===== config.mk =====
export PLATFORM = ihp-sg13g2
export DESIGN_NAME = hs_arbiter_m
export DESIGN_NICKNAME = d
export VERILOG_FILES = /design/src/rtl/hs_arbiter_m.sv
export SDC_FILE = /design/constraint.sdc
export NUM_CORES = 1
export LEC_CHECK = 0
export BUFFER_PORTS_ARGS = -buffer_cell sg13g2_buf_2
export CORE_MARGIN = 20
export CORE_UTILIZATION = 60
export DETAILED_ROUTE_END_ITERATION = 7
export HOLD_SLACK_MARGIN = 0.15
export PLACE_DENSITY = 0.89
export SLEW_MARGIN = 5
export SYNTH_ARGS = -nofsm -noshare
export SYNTH_HDL_FRONTEND = slang
export SYNTH_SLANG_ARGS = --single-unit
export TNS_END_PERCENT = 10

===== constraint.sdc =====
create_clock -name clk -period 2.36 [get_ports clk]
set_clock_uncertainty 0.15 [all_clocks]
set_input_delay 0.472 -clock clk [delete_from_list [all_inputs] [get_ports clk]]
set_output_delay 0.472 -clock clk [all_outputs]
set_load 0.005 [all_outputs]

===== src/rtl/hs_arbiter_m.sv =====
// hs_arbiter_m
// Round-robin arbiter sharing one 4-phase req/ack channel between N_REQ
// synchronous requesters. The shared channel drives an asynchronous pipeline
// stage. Each handshake is relayed end to end. A stalled stage is flagged by
// a timeout, and the arbiter recovers from it cleanly.
//
// Ports
//   clk           in   clock
//   reset         in   asynchronous, active-high reset
//   req_in        in   per-requester 4-phase request (synchronous to clk)
//   ack_out       out  per-requester 4-phase acknowledge, at most one bit high
//   right_req_out out  request to the async stage
//   right_ack_in  in   acknowledge from the async stage (asynchronous)
//   grant_id      out  index of the current owner, valid while busy
//   busy          out  high whenever the FSM is not idle
//   timeout_err   out  sticky timeout flag
//   err_clr       in   pulse: clears timeout_err, and leaves ERR once the ack is low
module hs_arbiter_m #(
  parameter int N_REQ       = 4,
  parameter int SYNC_STAGES = 2,
  parameter int TIMEOUT     = 255
) (
  input  logic                     clk,
  input  logic                     reset,
  input  logic [N_REQ-1:0]         req_in,
  output logic [N_REQ-1:0]         ack_out,
  output logic                     right_req_out,
  input  logic                     right_ack_in,
  output logic [$clog2(N_REQ)-1:0] grant_id,
  output logic                     busy,
  output logic                     timeout_err,
  input  logic                     err_clr
);

  localparam int IDX_W = $clog2(N_REQ);
  // A disabled timeout (TIMEOUT=0) still gets a 1-bit counter.
  localparam int CNT_W = (TIMEOUT > 0) ? $clog2(TIMEOUT + 1) : 1;
  localparam bit TO_EN = (TIMEOUT != 0);
  // The counter value seen on the edge that fires the timeout. Firing one
  // count early puts the error exactly TIMEOUT cycles after state entry.
  localparam logic [CNT_W-1:0] CNT_LAST = (TIMEOUT > 0) ? CNT_W'(TIMEOUT - 1) : {CNT_W{1'b0}};
  localparam logic [CNT_W-1:0] CNT_MAX  = {CNT_W{1'b1}};

  typedef enum logic [2:0] {
    ST_IDLE     = 3'd0,
    ST_FWD_UP   = 3'd1,
    ST_WAIT_RLS = 3'd2,
    ST_FWD_DN   = 3'd3,
    ST_ERR      = 3'd4
  } state_t;

  state_t                 r_state;
  logic [SYNC_STAGES-1:0] r_sync;
  logic [IDX_W-1:0]       r_ptr;
  logic [IDX_W-1:0]       r_grant;
  logic [CNT_W-1:0]       r_cnt;
  logic [N_REQ-1:0]       r_ack;
  logic                   r_rreq;
  logic                   r_busy;
  logic                   r_timeout_err;

  logic                   w_ack_s;
  logic                   w_any;
  logic [IDX_W-1:0]       w_win;
  logic                   w_own_req;
  logic                   w_to_hit;

  // Returns (base + off) mod N_REQ, where off < N_REQ.
  function automatic logic [IDX_W-1:0] rr_index(input logic [IDX_W-1:0] base, input int off);
    int sum;
    sum = int'(base) + off;
    if (sum >= N_REQ) begin
      sum = sum - N_REQ;
    end else begin
      sum = sum;
    end
    return IDX_W'(sum);
  endfunction

  // Returns the requester after g, wrapping N_REQ-1 back to 0.
  function automatic logic [IDX_W-1:0] rr_next(input logic [IDX_W-1:0] g);
    if (g == IDX_W'(N_REQ - 1)) begin
      return {IDX_W{1'b0}};
    end else begin
      return g + IDX_W'(1);
    end
  endfunction

  assign w_ack_s   = r_sync[SYNC_STAGES-1];
  assign w_own_req = req_in[r_grant];
  assign w_to_hit  = TO_EN && (r_cnt >= CNT_LAST);

  // Synchronize the asynchronous acknowledge from the stage.
  always_ff @(posedge clk or posedge reset) begin
    if (reset) begin
      r_sync <= {SYNC_STAGES{1'b0}};
    end else begin
      r_sync <= {r_sync[SYNC_STAGES-2:0], right_ack_in};
    end
  end

  // Round-robin search. Scanning from the far end lets the entry nearest
  // the pointer win.
  always_comb begin
    w_any = |req_in;
    w_win = {IDX_W{1'b0}};
    for (int i = N_REQ - 1; i >= 0; i--) begin
      if (req_in[rr_index(r_ptr, i)]) begin
        w_win = rr_index(r_ptr, i);
      end else begin
        w_win = w_win;
      end
    end
  end

  // Handshake FSM with registered outputs and timeout.
  always_ff @(posedge clk or posedge reset) begin
    if (reset) begin
      r_state       <= ST_IDLE;
      r_ptr         <= {IDX_W{1'b0}};
      r_grant       <= {IDX_W{1'b0}};
      r_cnt         <= {CNT_W{1'b0}};
      r_ack         <= {N_REQ{1'b0}};
      r_rreq        <= 1'b0;
      r_busy        <= 1'b0;
      r_timeout_err <= 1'b0;
    end else begin
      // A timeout in the same cycle overrides this clear.
      if (err_clr) begin
        r_timeout_err <= 1'b0;
      end
      case (r_state)
        ST_IDLE: begin
          if (w_any) begin
            r_grant <= w_win;
            r_rreq  <= 1'b1;
            r_cnt   <= {CNT_W{1'b0}};
            r_busy  <= 1'b1;
            r_state <= ST_FWD_UP;
          end
        end
        ST_FWD_UP: begin
          if (w_ack_s) begin
            r_ack   <= N_REQ'(1) << r_grant;
            r_state <= ST_WAIT_RLS;
          end else if (w_to_hit) begin
            r_timeout_err <= 1'b1;
            r_rreq        <= 1'b0;
            r_ack         <= {N_REQ{1'b0}};
            r_state       <= ST_ERR;
          end else if (r_cnt != CNT_MAX) begin
            r_cnt <= r_cnt + CNT_W'(1);
          end
        end
        ST_WAIT_RLS: begin
          // An owner that dropped its request early leaves here at once.
          if (!w_own_req) begin
            r_rreq  <= 1'b0;
            r_cnt   <= {CNT_W{1'b0}};
            r_state <= ST_FWD_DN;
          end
        end
        ST_FWD_DN: begin
          if (!w_ack_s) begin
            r_ack   <= {N_REQ{1'b0}};
            r_ptr   <= rr_next(r_grant);
            r_busy  <= 1'b0;
            r_state <= ST_IDLE;
          end else if (w_to_hit) begin
            r_timeout_err <= 1'b1;
            r_rreq        <= 1'b0;
            r_ack         <= {N_REQ{1'b0}};
            r_state       <= ST_ERR;
          end else if (r_cnt != CNT_MAX) begin
            r_cnt <= r_cnt + CNT_W'(1);
          end
        end
        ST_ERR: begin
          // Skip past the stalled owner so that it cannot starve the others.
          if (err_clr && !w_ack_s) begin
            r_ptr   <= rr_next(r_grant);
            r_busy  <= 1'b0;
            r_state <= ST_IDLE;
          end
        end
        default: begin
          r_rreq  <= 1'b0;
          r_ack   <= {N_REQ{1'b0}};
          r_busy  <= 1'b0;
          r_state <= ST_IDLE;
        end
      endcase
    end
  end

  assign ack_out       = r_ack;
  assign right_req_out = r_rreq;
  assign grant_id      = r_grant;
  assign busy          = r_busy;
  assign timeout_err   = r_timeout_err;

endmodule

# Word level (Yosys, flattened, before mapping)
# Index checks and enable logic that the tools add are counted.
# totals
reg_bits	24
input_bits	8
wordCells	111
# classes
add_sub_neg	9
magnitude_cmp	10
n_eq_ne	12
n_shift	1
n_mux	54
bitwise	2
n_reduce_logical	14
# ops
operator	n
$mux W8	6
$pmux W8 S4	1
$mux W2	11
$mux W3	6
$mux W1	16
$lt A2 B3 Y1 const B	5
$pmux W3 S5	1
$mux W4	3
$ne A2 B2 Y1 const B	6
$pmux W4 S3	1
$bmux W1 S2	5
$reduce_and A5 Y1	2
$ge A3 B3 Y1 const B	3
$add A8 B1 Y8 const B	1
$ge A8 B8 Y1 const B	1
$ne A8 B8 Y1 const B	1
$sub A2 B1 Y2 const B	4
$add A2 B2 Y3 const B	2
$eq A3 B2 Y1 const B	2
$reduce_and A3 Y1	2
$pmux W1 S5	1
$pmux W1 S4	1
$pmux W2 S2	1
$reduce_and A4 Y1	1
18 further kinds	19

# Depth between registers and ports, before layout
# Gate-level depths: netlist (run 1).
# logic_depth
ltp_word	9
mapped_depth	5

# Worst setup path before layout (run 1)
# No wires, ideal clock.
# synth_path
path_type	in2reg
start	input port req_in[3]
end	register r_state[0]
setup_time_ps	117
arrival_ps	1068
t_required_ps	2093
path_slack_ps	1025
cell_stages	4
n_path_buf	0
cell_sequence	mux4_1 mux2_1 nor3_2 or2_1
# synth_via
elab_chain_len	4
word_cells_on_any_way	6
classes_between	eq/ne (2); mux (2); reduce/logical (2)
# synth_lines
element	line	source
from (decl)	25	input logic [N_REQ-1:0] req_in,
$bmux W1 S2	90	assign w_own_req = req_in[r_grant];
$mux W1 (implied by the code)	90	
$ne A2 B2 Y1 (no line)	--	
$reduce_and A3 Y1 (no line) (*)	--	
to (signal assigned)	119	r_state <= ST_IDLE;
to (signal assigned)	139	r_state <= ST_FWD_UP;
to (signal assigned)	145	r_state <= ST_WAIT_RLS;
to (decl)	52	state_t r_state;
# Every way passes the cells marked *; elsewhere a longest branch is shown, timed or not. The select of a mux whose other input is x is not followed.
# A chain may end at the register's enable or synchronous reset.

# Worst setup path in the final report (run 1)
# layout_path
start	register r_grant[1], in the netlist grant_id[1]
end	register r_state[0]
# layout_via
elab_chain_len	4
# layout_lines
element	line	source
from (decl)	55	logic [IDX_W-1:0] r_grant;
from (signal assigned)	121	r_grant <= {IDX_W{1'b0}};
from (signal assigned)	135	r_grant <= w_win;
$bmux W1 S2	90	
$mux W1 (implied by the code)	90	
$ne A2 B2 Y1 (no line)	--	
$reduce_and A3 Y1 (no line)	--	
# No other way between the ends. The select of a mux whose other input is x is not followed.

==> metrics.cfg, run 1 <==
[grt]
grt_max_degree = 9
antenna_found_initial = 0
track_usage_pct = 5.49
grt_pass1_vias = 1114
grt_pass1_wl_um = 6520
overflow = 0

[power_and_ir_drop]
pwr-share-comb_pct = 29.5
p_sw_share_pct = 26.6
clkPwrFrac_pct = 9.5
power.leakage_nw = 72.5
netSwitchingPower_mw = 0.336
powerDensity_nw_per_um2 = 491
internal_power_mw = 0.926
vdd_ir_drop_max_uv = 4480
seq_power_share_pct = 61.0

[routing]
drt-total-wl_um = 3890
wl_per_cell_um = 22.9
ant_nets = 0
wl_metal2_um = 2020
drcViolationCount = 0
wl_metal3_um = 1700
vias = 1087
dr.pass1.iters = 4
wl_metal4_um = 173
drtIter0Drc = 73
routed.top_layer = Metal4
avgViaCountPerCell = 6.39

[place]
pre_cts_ws_ns = 0.810
dp_hpwl_um = 3060
gp_congestion = 0.481
io_buffer_count = 16

[logic_synthesis]
ys_seq_elements = 24
yosys_warnings = 1
synth_top_area_cell = dfrbpq_1
seq_area_frac_synth_pct = 49.6
syn-cell-area_um2 = 2370
avgSynthCellArea_um2 = 16.5
synthCells = 144
synth_top_area_share_pct = 49.6
synth_cell_types = 30
synth_ff_type = dfrbpq_1
synth_nets = 152
ys_top_cells_by_area = dfrbpq_1, o21ai_1, a21oi_1

[sta]
hold_viol = 0
drv_fanout = 0
worst_pin_slew_ns = 0.291
timing.final.max_slew_violations = 0
setup_viol = 0
post-route-min-period_ns = 1.38
slew_headroom_pct = 88.4
tns_ns = 0
fin_crit_sh_pct = 58.7
fin_ws_ns = 0.975
timing.fmax_mhz = 722
rsz0062_at_grt = no

[hold_path]
hold_path_class = reg -> reg
hold_end = timeout_err
min_from = timeout_err
hold_depth = 2

[finish]
antennaDiodeCount = 0
syn2layout_area_growth_pct = 8.58
drive_gt1_share_pct = 14.1
nNetsFinal = 180

[floorplanning]
initial_core_util_pct = 67.0
die_h_um = 103
io_pins = 17
die_area_um2 = 10600
coreArea_um2 = 3540
die_w_um = 103
tap_cells = 0
rows = 15

[setup_path]
r2r-start = grant_id[1]
critical_path_peak_fanout = 8
cp.arrival_ns = 1.32
critPathMaxStageDelay_ns = 0.29
crit_type = reg -> reg
start_kind = register
r2r_slack_ns = 0.98
path_cells = mux4_1, mux2_1, nor3_2, buf_1, or2_1
worst_setup_path_end_kind = register
reg2reg_to = r_state[0]
crit_slowest_cell = dfrbpq_1
critPathRequiredTime_ns = 2.30
reg2reg_depth = 5

[clock_tree]
cts_setup_buffers = 0
cts_buffers = 5
worstSkewPairLatency_ns = 0.20
cts_sinks = 24
clock_path_buffers = 2
path_clk_slew_ns = 0.07
cts_tree = built
htree_levels = 2
cts-root-buf = buf_2

[outcome]
status = finished, final reports clean

[flow_run]
cap_violations = 0

## worst max path at each step
stage	from	end	slack, ns	depth (start not counted)
finish	grant_id[1]	r_state[0]	0.98	5
global route	grant_id[1]	r_state[0]	0.91	5
CTS	grant_id[1]	r_state[0]	0.99	5
detailed placement	req_in[1]	r_state[0]	0.81	6
global placement	req_in[1]	r_state[0]	0.82	6
floorplan	req_in[3]	r_state[0]	1.03	4
## flip-flops by register name, summed over array words and instances, names as in the netlist
| signal | flops |
|---|---|
| r_cnt | 8 |
| ack_out | 4 |
| r_state | 3 |
| grant_id | 2 |
| r_ptr | 2 |
| r_sync | 2 |
| busy | 1 |
| right_req_out | 1 |
| timeout_err | 1 |
## cells in the mapped netlist (all sizes together) (2+ instances only)
library cell,n
xor2,2
or4,2
buf,4
nor4,3
nor2b,4
nand4,3
and3,2
nor2,8
nand2b,7
o21ai,16
a21o,3
or3,3
or2,5
nor3,6
mux2,4
nand3,4
inv,14
nand2,11
dfrbpq,24
a21oi,13
## stage by stage
stage | power, mW | instances | utilization [%] | hold slack (ns) | area, um^2
3_5_place_dp | 1.15 | 164 | 71.0 | 0.0403 | 2510
3_3_place_gp | 1.13 | 164 | 71.0 | 0.0356 | 2510
6_report | 1.26 | 170 | 72.7 | 0.152 | 2570
5_1_grt | 1.33 | 170 | 72.7 | 0.174 | 2570
2_1_floorplan | 1.04 | 144 | - | 0.0336 | 2370
4_1_cts | 1.27 | 170 | 72.7 | 0.159 | 2570
## cell usage in the layout, fill, tap and decap left out, drive strengths merged, types with 4 or more instances in the layout
cell	n
or2	5
a21oi	13
nand2	11
inv	14
mux2	4
buf	29
nor2	8
o21ai	16
nand2b	7
nor2b	4
dfrbpq	24
nor3	6
nand3	4
## metal layers
metal	track usage (%)	up-vias
Metal1	-	570
Metal2	13.6	493
Metal3	8.85	24
Metal4	0.136	0
Metal5	0	-
## worst max-delay path: cells and delay by family (launching register included)
kind,cells,cell delay [ns]
muxes,2,0.41
DFF,1,0.29
and+or+nand+nor,2,0.25
buffers and inverters,1,0.16
## final cells by class
| cell class | count | area (um^2) |
|---|---|---|
| fillers | 164 | 965 |
| multi-input cells | 102 | 1060 |
| inverters | 14 | 76.2 |
| flip-flops and latches | 24 | 1180 |
| repair buffers | 25 | 220 |
| clock buffers | 5 | 45.4 |
## power groups by stage
stage	Combinational, mW	Clock (mW)	Sequential [mW]
final	0.372	0.120	0.770
after global routing	0.415	0.140	0.780
after CTS	0.372	0.125	0.770
after detailed placement	0.369	0	0.780
after global placement	0.354	0	0.772
after floorplan	0.289	0	0.755
## kinds of logic (layout without fill, tap and decap cells)
kind of cell / Yosys count / count (layout) / synth area share, %
AOI/OAI and AO/OA: 34 / 34 / 13.8
xor gates and xnor gates: 3 / 3 / 1.84
buffers and inverters: 18 / 44 / 5.82
DFF: 24 / 24 / 49.6
and+or+nand+nor: 60 / 60 / 24.2
muxes: 5 / 5 / 4.75
## timing repair
item / CTS / global route
hold buffers: 1 / 0
endpoints found under the hold margin: 1 / 0
gates resized for setup: 0 / 0
Power figures use the tool's default switching activity.
==> inputs of run 2 (changes only) <==
--- a/config.mk
+++ b/config.mk
@@ -5,12 +5,13 @@
 export SDC_FILE = /design/constraint.sdc
 export NUM_CORES = 1
 export LEC_CHECK = 0
+export ABC_AREA = 1
 export BUFFER_PORTS_ARGS = -buffer_cell sg13g2_buf_2
 export CORE_MARGIN = 20
-export CORE_UTILIZATION = 60
+export CORE_UTILIZATION = 58
 export DETAILED_ROUTE_END_ITERATION = 7
 export HOLD_SLACK_MARGIN = 0.15
-export PLACE_DENSITY = 0.89
+export PLACE_DENSITY = 0.85
 export SLEW_MARGIN = 5
 export SYNTH_ARGS = -nofsm -noshare
 export SYNTH_HDL_FRONTEND = slang
==> constraint.sdc (replaced) <==
create_clock -name clk -period 1.4 [get_ports clk]
set_clock_uncertainty 0.15 [all_clocks]
set_input_delay 0.28 -clock clk [delete_from_list [all_inputs] [get_ports clk]]
set_output_delay 0.28 -clock clk [all_outputs]
set_load 0.005 [all_outputs]
==> metrics.cfg, run 2 <==
[outcome]
status = finished, final reports clean

[setup_path]
cp.arrival_ns = 1.21
reg2reg_to = r_cnt[6]
r2r_slack_ns = 0.13
crit_start = r_cnt[1]
crit_type = reg -> reg
r2r-start = r_cnt[1]
critPathRequiredTime_ns = 1.34
start_kind = register
critical_path_peak_fanout = 6
setup.worst_path.end = r_cnt[6]
reg2reg_depth = 9
worst_setup_path_end_kind = register

[finish]
syn2layout_area_growth_pct = 10.3
final_common_cell = nand2_1
largest_register_ffs = 8
top_register = r_cnt
nNetsFinal = 246
most-common-layout-cells = nand2_1, dfrbpq_1, inv_1, buf_2, nor2_1
antennaDiodeCount = 0
nFillCells = 228
drive_gt1_share_pct = 20.3

[sta]
rsz0062_at_grt = no
worst_pin_slew_ns = 0.208
hold_viol = 0
post-route-min-period_ns = 1.27
fin_crit_sh_pct = 90.7
timing.fmax_mhz = 788
tns_ns = 0
drv_fanout = 0
timing.final.max_slew_violations = 0
setup_viol = 0
slew_headroom_pct = 91.7

[logic_synthesis]
synthTopCellsByCount = nand2_1, dfrbpq_1, inv_1, nor2_1, a21oi_1
synthMostInstantiatedCell = nand2_1
synthCells = 206
seq_area_frac_synth_pct = 43.5
synth_ff_type = dfrbpq_1
syn-cell-area_um2 = 2700
yosys_warnings = 1
synth_top_area_cell = dfrbpq_1
ys_seq_elements = 24
synth_top_area_share_pct = 43.5
synth_cell_types = 25
synth_nets = 214
ys_top_cells_by_area = dfrbpq_1, nand2_1, nor2_1
avgSynthCellArea_um2 = 13.1

[grt]
track_usage_pct = 5.25
grt_pass1_vias = 1230
antenna_found_initial = 0
grt_max_degree = 9
overflow = 0
grt_pass1_wl_um = 7030

[flow_run]
cap_violations = 0

[clock_tree]
worstSkewPairLatency_ns = 0.20
cts_sinks = 24
cts_buffers = 5
htree_levels = 2
cts_tree = built
cts-root-buf = buf_2
clock_path_buffers = 2
path_clk_slew_ns = 0.07
post_cts_resized = 0

[routing]
drt-total-wl_um = 4170
drtIter0Drc = 97
drcViolationCount = 0
vias = 1319
avgViaCountPerCell = 5.59
dr.pass1.iters = 4
wl_per_cell_um = 17.6
ant_nets = 0

[power_and_ir_drop]
powerDensity_nw_per_um2 = 816
vdd_ir_drop_max_uv = 8530
total_power_mw = 2.43
power.leakage_nw = 99.5

[floorplanning]
coreArea_um2 = 4350
tap_cells = 0
initial_core_util_pct = 62.1
rows = 17
die_w_um = 108
die_area_um2 = 11700
io_pins = 17
die_h_um = 108

[place]
io_buffer_count = 16
dp_hpwl_um = 3330
gp_congestion = 0.500

[hold_path]
hold_path_class = reg -> reg

## run 2: changes by cell type in the layout (fill, tap and decap cells not counted), sizes merged, moves of 4 or more
cell / delta
inv: +16
mux2: -4
nand2: +60
nand3: +6
nor2: +15
o21ai: -7
or2: -5
## run 2: worst min path at each step
stage	from	endpoint	slack, ns	cells after the start
after floorplan	r_sync[0]	r_sync[1]	0.03	0
after global placement	r_sync[0]	r_sync[1]	0.03	0
after detailed placement	r_sync[0]	r_sync[1]	0.04	0
after CTS	right_req_out	right_req_out	0.16	2
after global routing	right_req_out	right_req_out	0.18	2
final	right_req_out	right_req_out	0.15	2
## run 2: where the power goes
group          switching [mW]  internal (mW)  total, mW
Sequential              0.131           1.20       1.33
Combinational           0.523          0.374      0.897
Clock                   0.134         0.0715      0.205
## run 2: layer usage
layer | global-route usage (%) | vias up | part of all wire (%) | wire, um
Metal3 | 7.65 | 28 | 41 | 1730
Metal2 | 14.2 | 568 | 56 | 2340
Metal1 | - | 723 | - | -
Metal4 | 0 | 0 | 2.4 | 101
Metal5 | 0 | - | 0 | 0
## run 2: cells by family after synthesis
| family | after synthesis | share of synthesized area [%] |
|---|---|---|
| and+or+nand+nor | 123 | 37.7 |
| AOI/OAI and AO/OA | 25 | 9.21 |
| DFF | 24 | 43.5 |
| buffers and inverters | 31 | 7.93 |
| xor gates and xnor gates | 3 | 1.61 |
## run 2: worst max-delay path, cell delays in order (launching register included)
cell	delay, ns
dfrbpq_1	0.25
inv_1	0.05
nor3_1	0.13
nand2_2	0.13
nor2_2	0.08
nor3_2	0.04
nand2_2	0.10
buf_1	0.13
nand2_1	0.06
nand2_1	0.04
## run 2: layout make-up
cell class | instances | area, um^2 | share of cell area [%]
Clock buffer | 5 | 45.4 | 1.52
Inverter | 30 | 191 | 6.39
Sequential cell | 24 | 1180 | 39.5
Timing Repair Buffer | 26 | 258 | 8.65
Multi-Input combinational cell | 151 | 1310 | 44.0
## run 2: timing repair
item	4_1_cts	5_1_grt
endpoints found under the hold margin	4	0
hold buffers	4	0
setup buffers	0	0
## run 2: per-stage QoR
stage	instances	area, um^2	util, %	hold slack (ns)	setup WS, ns
after floorplan	206	2700	-	0.0336	0.307
after global placement	227	2870	66.0	0.0347	0.0890
after detailed placement	227	2870	66.0	0.0363	0.0617
after CTS	236	2980	68.5	0.155	0.140
after global routing	236	2980	68.5	0.175	0.0367
final	236	2980	68.5	0.148	0.131
==> inputs of run 3 (changes only) <==
--- a/config.mk
+++ b/config.mk
@@ -6,7 +6,7 @@
 export NUM_CORES = 1
 export LEC_CHECK = 0
 export ABC_AREA = 1
-export BUFFER_PORTS_ARGS = -buffer_cell sg13g2_buf_2
+export BUFFER_PORTS_ARGS = -buffer_cell sg13g2_buf_4
 export CORE_MARGIN = 20
 export CORE_UTILIZATION = 58
 export DETAILED_ROUTE_END_ITERATION = 7
==> metrics.cfg, run 3 (synthesis results as in run 2) <==
[floorplanning]
initial_core_util_pct = 62.1
tap_cells = 0
die_w_um = 108
io_pins = 17
coreArea_um2 = 4350
rows = 17
die_h_um = 108
die_area_um2 = 11700

[place]
gp_congestion = 0.497
dp_hpwl_um = 3610
io_buffer_count = 16
pre_cts_ws_ns = 0.0933
dp.cells = 227

[power_and_ir_drop]
vdd_ir_drop_max_uv = 18900
p_sw_share_pct = 32.4
pwr-share-comb_pct = 38.0
internal_power_mw = 1.68
power.leakage_nw = 98.9
netSwitchingPower_mw = 0.805
clkPwrFrac_pct = 8.4
seq_power_share_pct = 53.6
powerDensity_nw_per_um2 = 814

[sta]
hold_viol = 0
setup_viol = 0
rsz0062_at_grt = no
slew_headroom_pct = 90.4
timing.hold.ws_ns = 0.151
tns_ns = 0
fin_ws_ns = 0.114
timing.fmax_mhz = 778
drv_fanout = 0
timing.final.max_slew_violations = 0
post-route-min-period_ns = 1.29
fin_crit_sh_pct = 91.8
worst_pin_slew_ns = 0.240

[clock_tree]
cts-root-buf = buf_2
cts_tree = built
path_clk_slew_ns = 0.07
worstSkewPairLatency_ns = 0.20
cts_buffers = 5
clock_path_buffers = 2
htree_levels = 2
cts_sinks = 24
cts_setup_buffers = 0

[hold_path]
hold_depth = 2
hold_path_class = reg -> reg
min_from = ack_out[0]
hold_end = ack_out[0]

[routing]
drt-total-wl_um = 4480
wl_metal3_um = 1830
drcViolationCount = 0
wl_metal4_um = 94
drtIter0Drc = 114
wl_per_cell_um = 19.0
avgViaCountPerCell = 5.77
wl_metal2_um = 2550
vias = 1355
ant_nets = 0
dr.pass1.iters = 4

[finish]
top_register = r_cnt
largest_register_ffs = 8
layoutNonFillerInstCount = 235
nNetsFinal = 245
antennaDiodeCount = 0
final_common_cell = nand2_1
syn2layout_area_growth_pct = 12.9
most-common-layout-cells = nand2_1, dfrbpq_1, inv_1, nor2_1, buf_4
drive_gt1_share_pct = 20.0
final_util_pct = 70.1

[setup_path]
worst_setup_path_end_kind = register
r2r_slack_ns = 0.11
crit_type = reg -> reg
start_kind = register
critical_path_peak_fanout = 8
crit_start = r_cnt[4]
critPathRequiredTime_ns = 1.33
reg2reg_depth = 9
reg2reg_to = r_cnt[1]
cp.arrival_ns = 1.22
r2r-start = r_cnt[4]

[grt]
antenna_found_initial = 0
grt_pass1_wl_um = 7650
grt_pass1_vias = 1337
grt_max_degree = 9
overflow = 0
track_usage_pct = 5.69

[outcome]
status = finished, final reports clean

[flow_run]
cap_violations = 0

-- run 3: cell count changes in the layout (fill, tap and decap cells not counted), sizes merged --
cell,previous run,this run
dlygate4sd3,4,3
-- run 3: metrics by stage --
step,cell area (um^2),power [mW]
2_1_floorplan,2700,1.99
3_3_place_gp,2950,2.25
3_5_place_dp,2950,2.29
4_1_cts,3050,2.50
5_1_grt,3050,2.67
6_report,3050,2.48
-- run 3: worst max-delay path by stage --
stage / to / slack (ns) / depth (start not counted)
final: r_cnt[1] / 0.11 / 9
after global routing: grant_id[0] / 0.009 / 10
after CTS: r_cnt[1] / 0.12 / 9
after detailed placement: r_cnt[1] / 0.09 / 9
after global placement: r_cnt[6] / 0.12 / 9
after floorplan: r_cnt[2] / 0.31 / 9
-- run 3: layer usage --
| layer | part of all wire, % | vias up | GRT usage [%] |
|---|---|---|---|
| Metal5 | 0 | - | 0 |
| Metal3 | 41 | 31 | 8.16 |
| Metal2 | 57 | 601 | 15.6 |
| Metal4 | 2.1 | 0 | 0 |
| Metal1 | - | 723 | - |
-- run 3: power by group through the flow --
stage,Clock (mW),Combinational [mW],Sequential (mW)
after detailed placement,0,0.938,1.35
after global routing,0.248,1.07,1.35
final,0.209,0.943,1.33
after global placement,0,0.906,1.34
after CTS,0.218,0.950,1.33
after floorplan,0,0.681,1.31
-- run 3: layout make-up --
cell class                      instances  area (um^2)
Multi-Input combinational cell        151         1310
Fill cell                             221         1300
Sequential cell                        24         1180
Timing Repair Buffer                   25          327
Inverter                               30          191
Clock buffer                            5         45.4
-- run 3: critical path: stages, from the launching register on --
cell	delay, ns
dfrbpq_1	0.25
nand2_2	0.09
nor3_2	0.10
nand2_2	0.12
nor2_2	0.09
nor3_2	0.05
nand2_2	0.07
buf_2	0.13
nand2_1	0.07
nand2_1	0.04
-- run 3: timing repair --
item / CTS / global route
endpoints found under the hold margin: 3 / 0
hold buffers: 3 / 0
resized for setup: 0 / 0
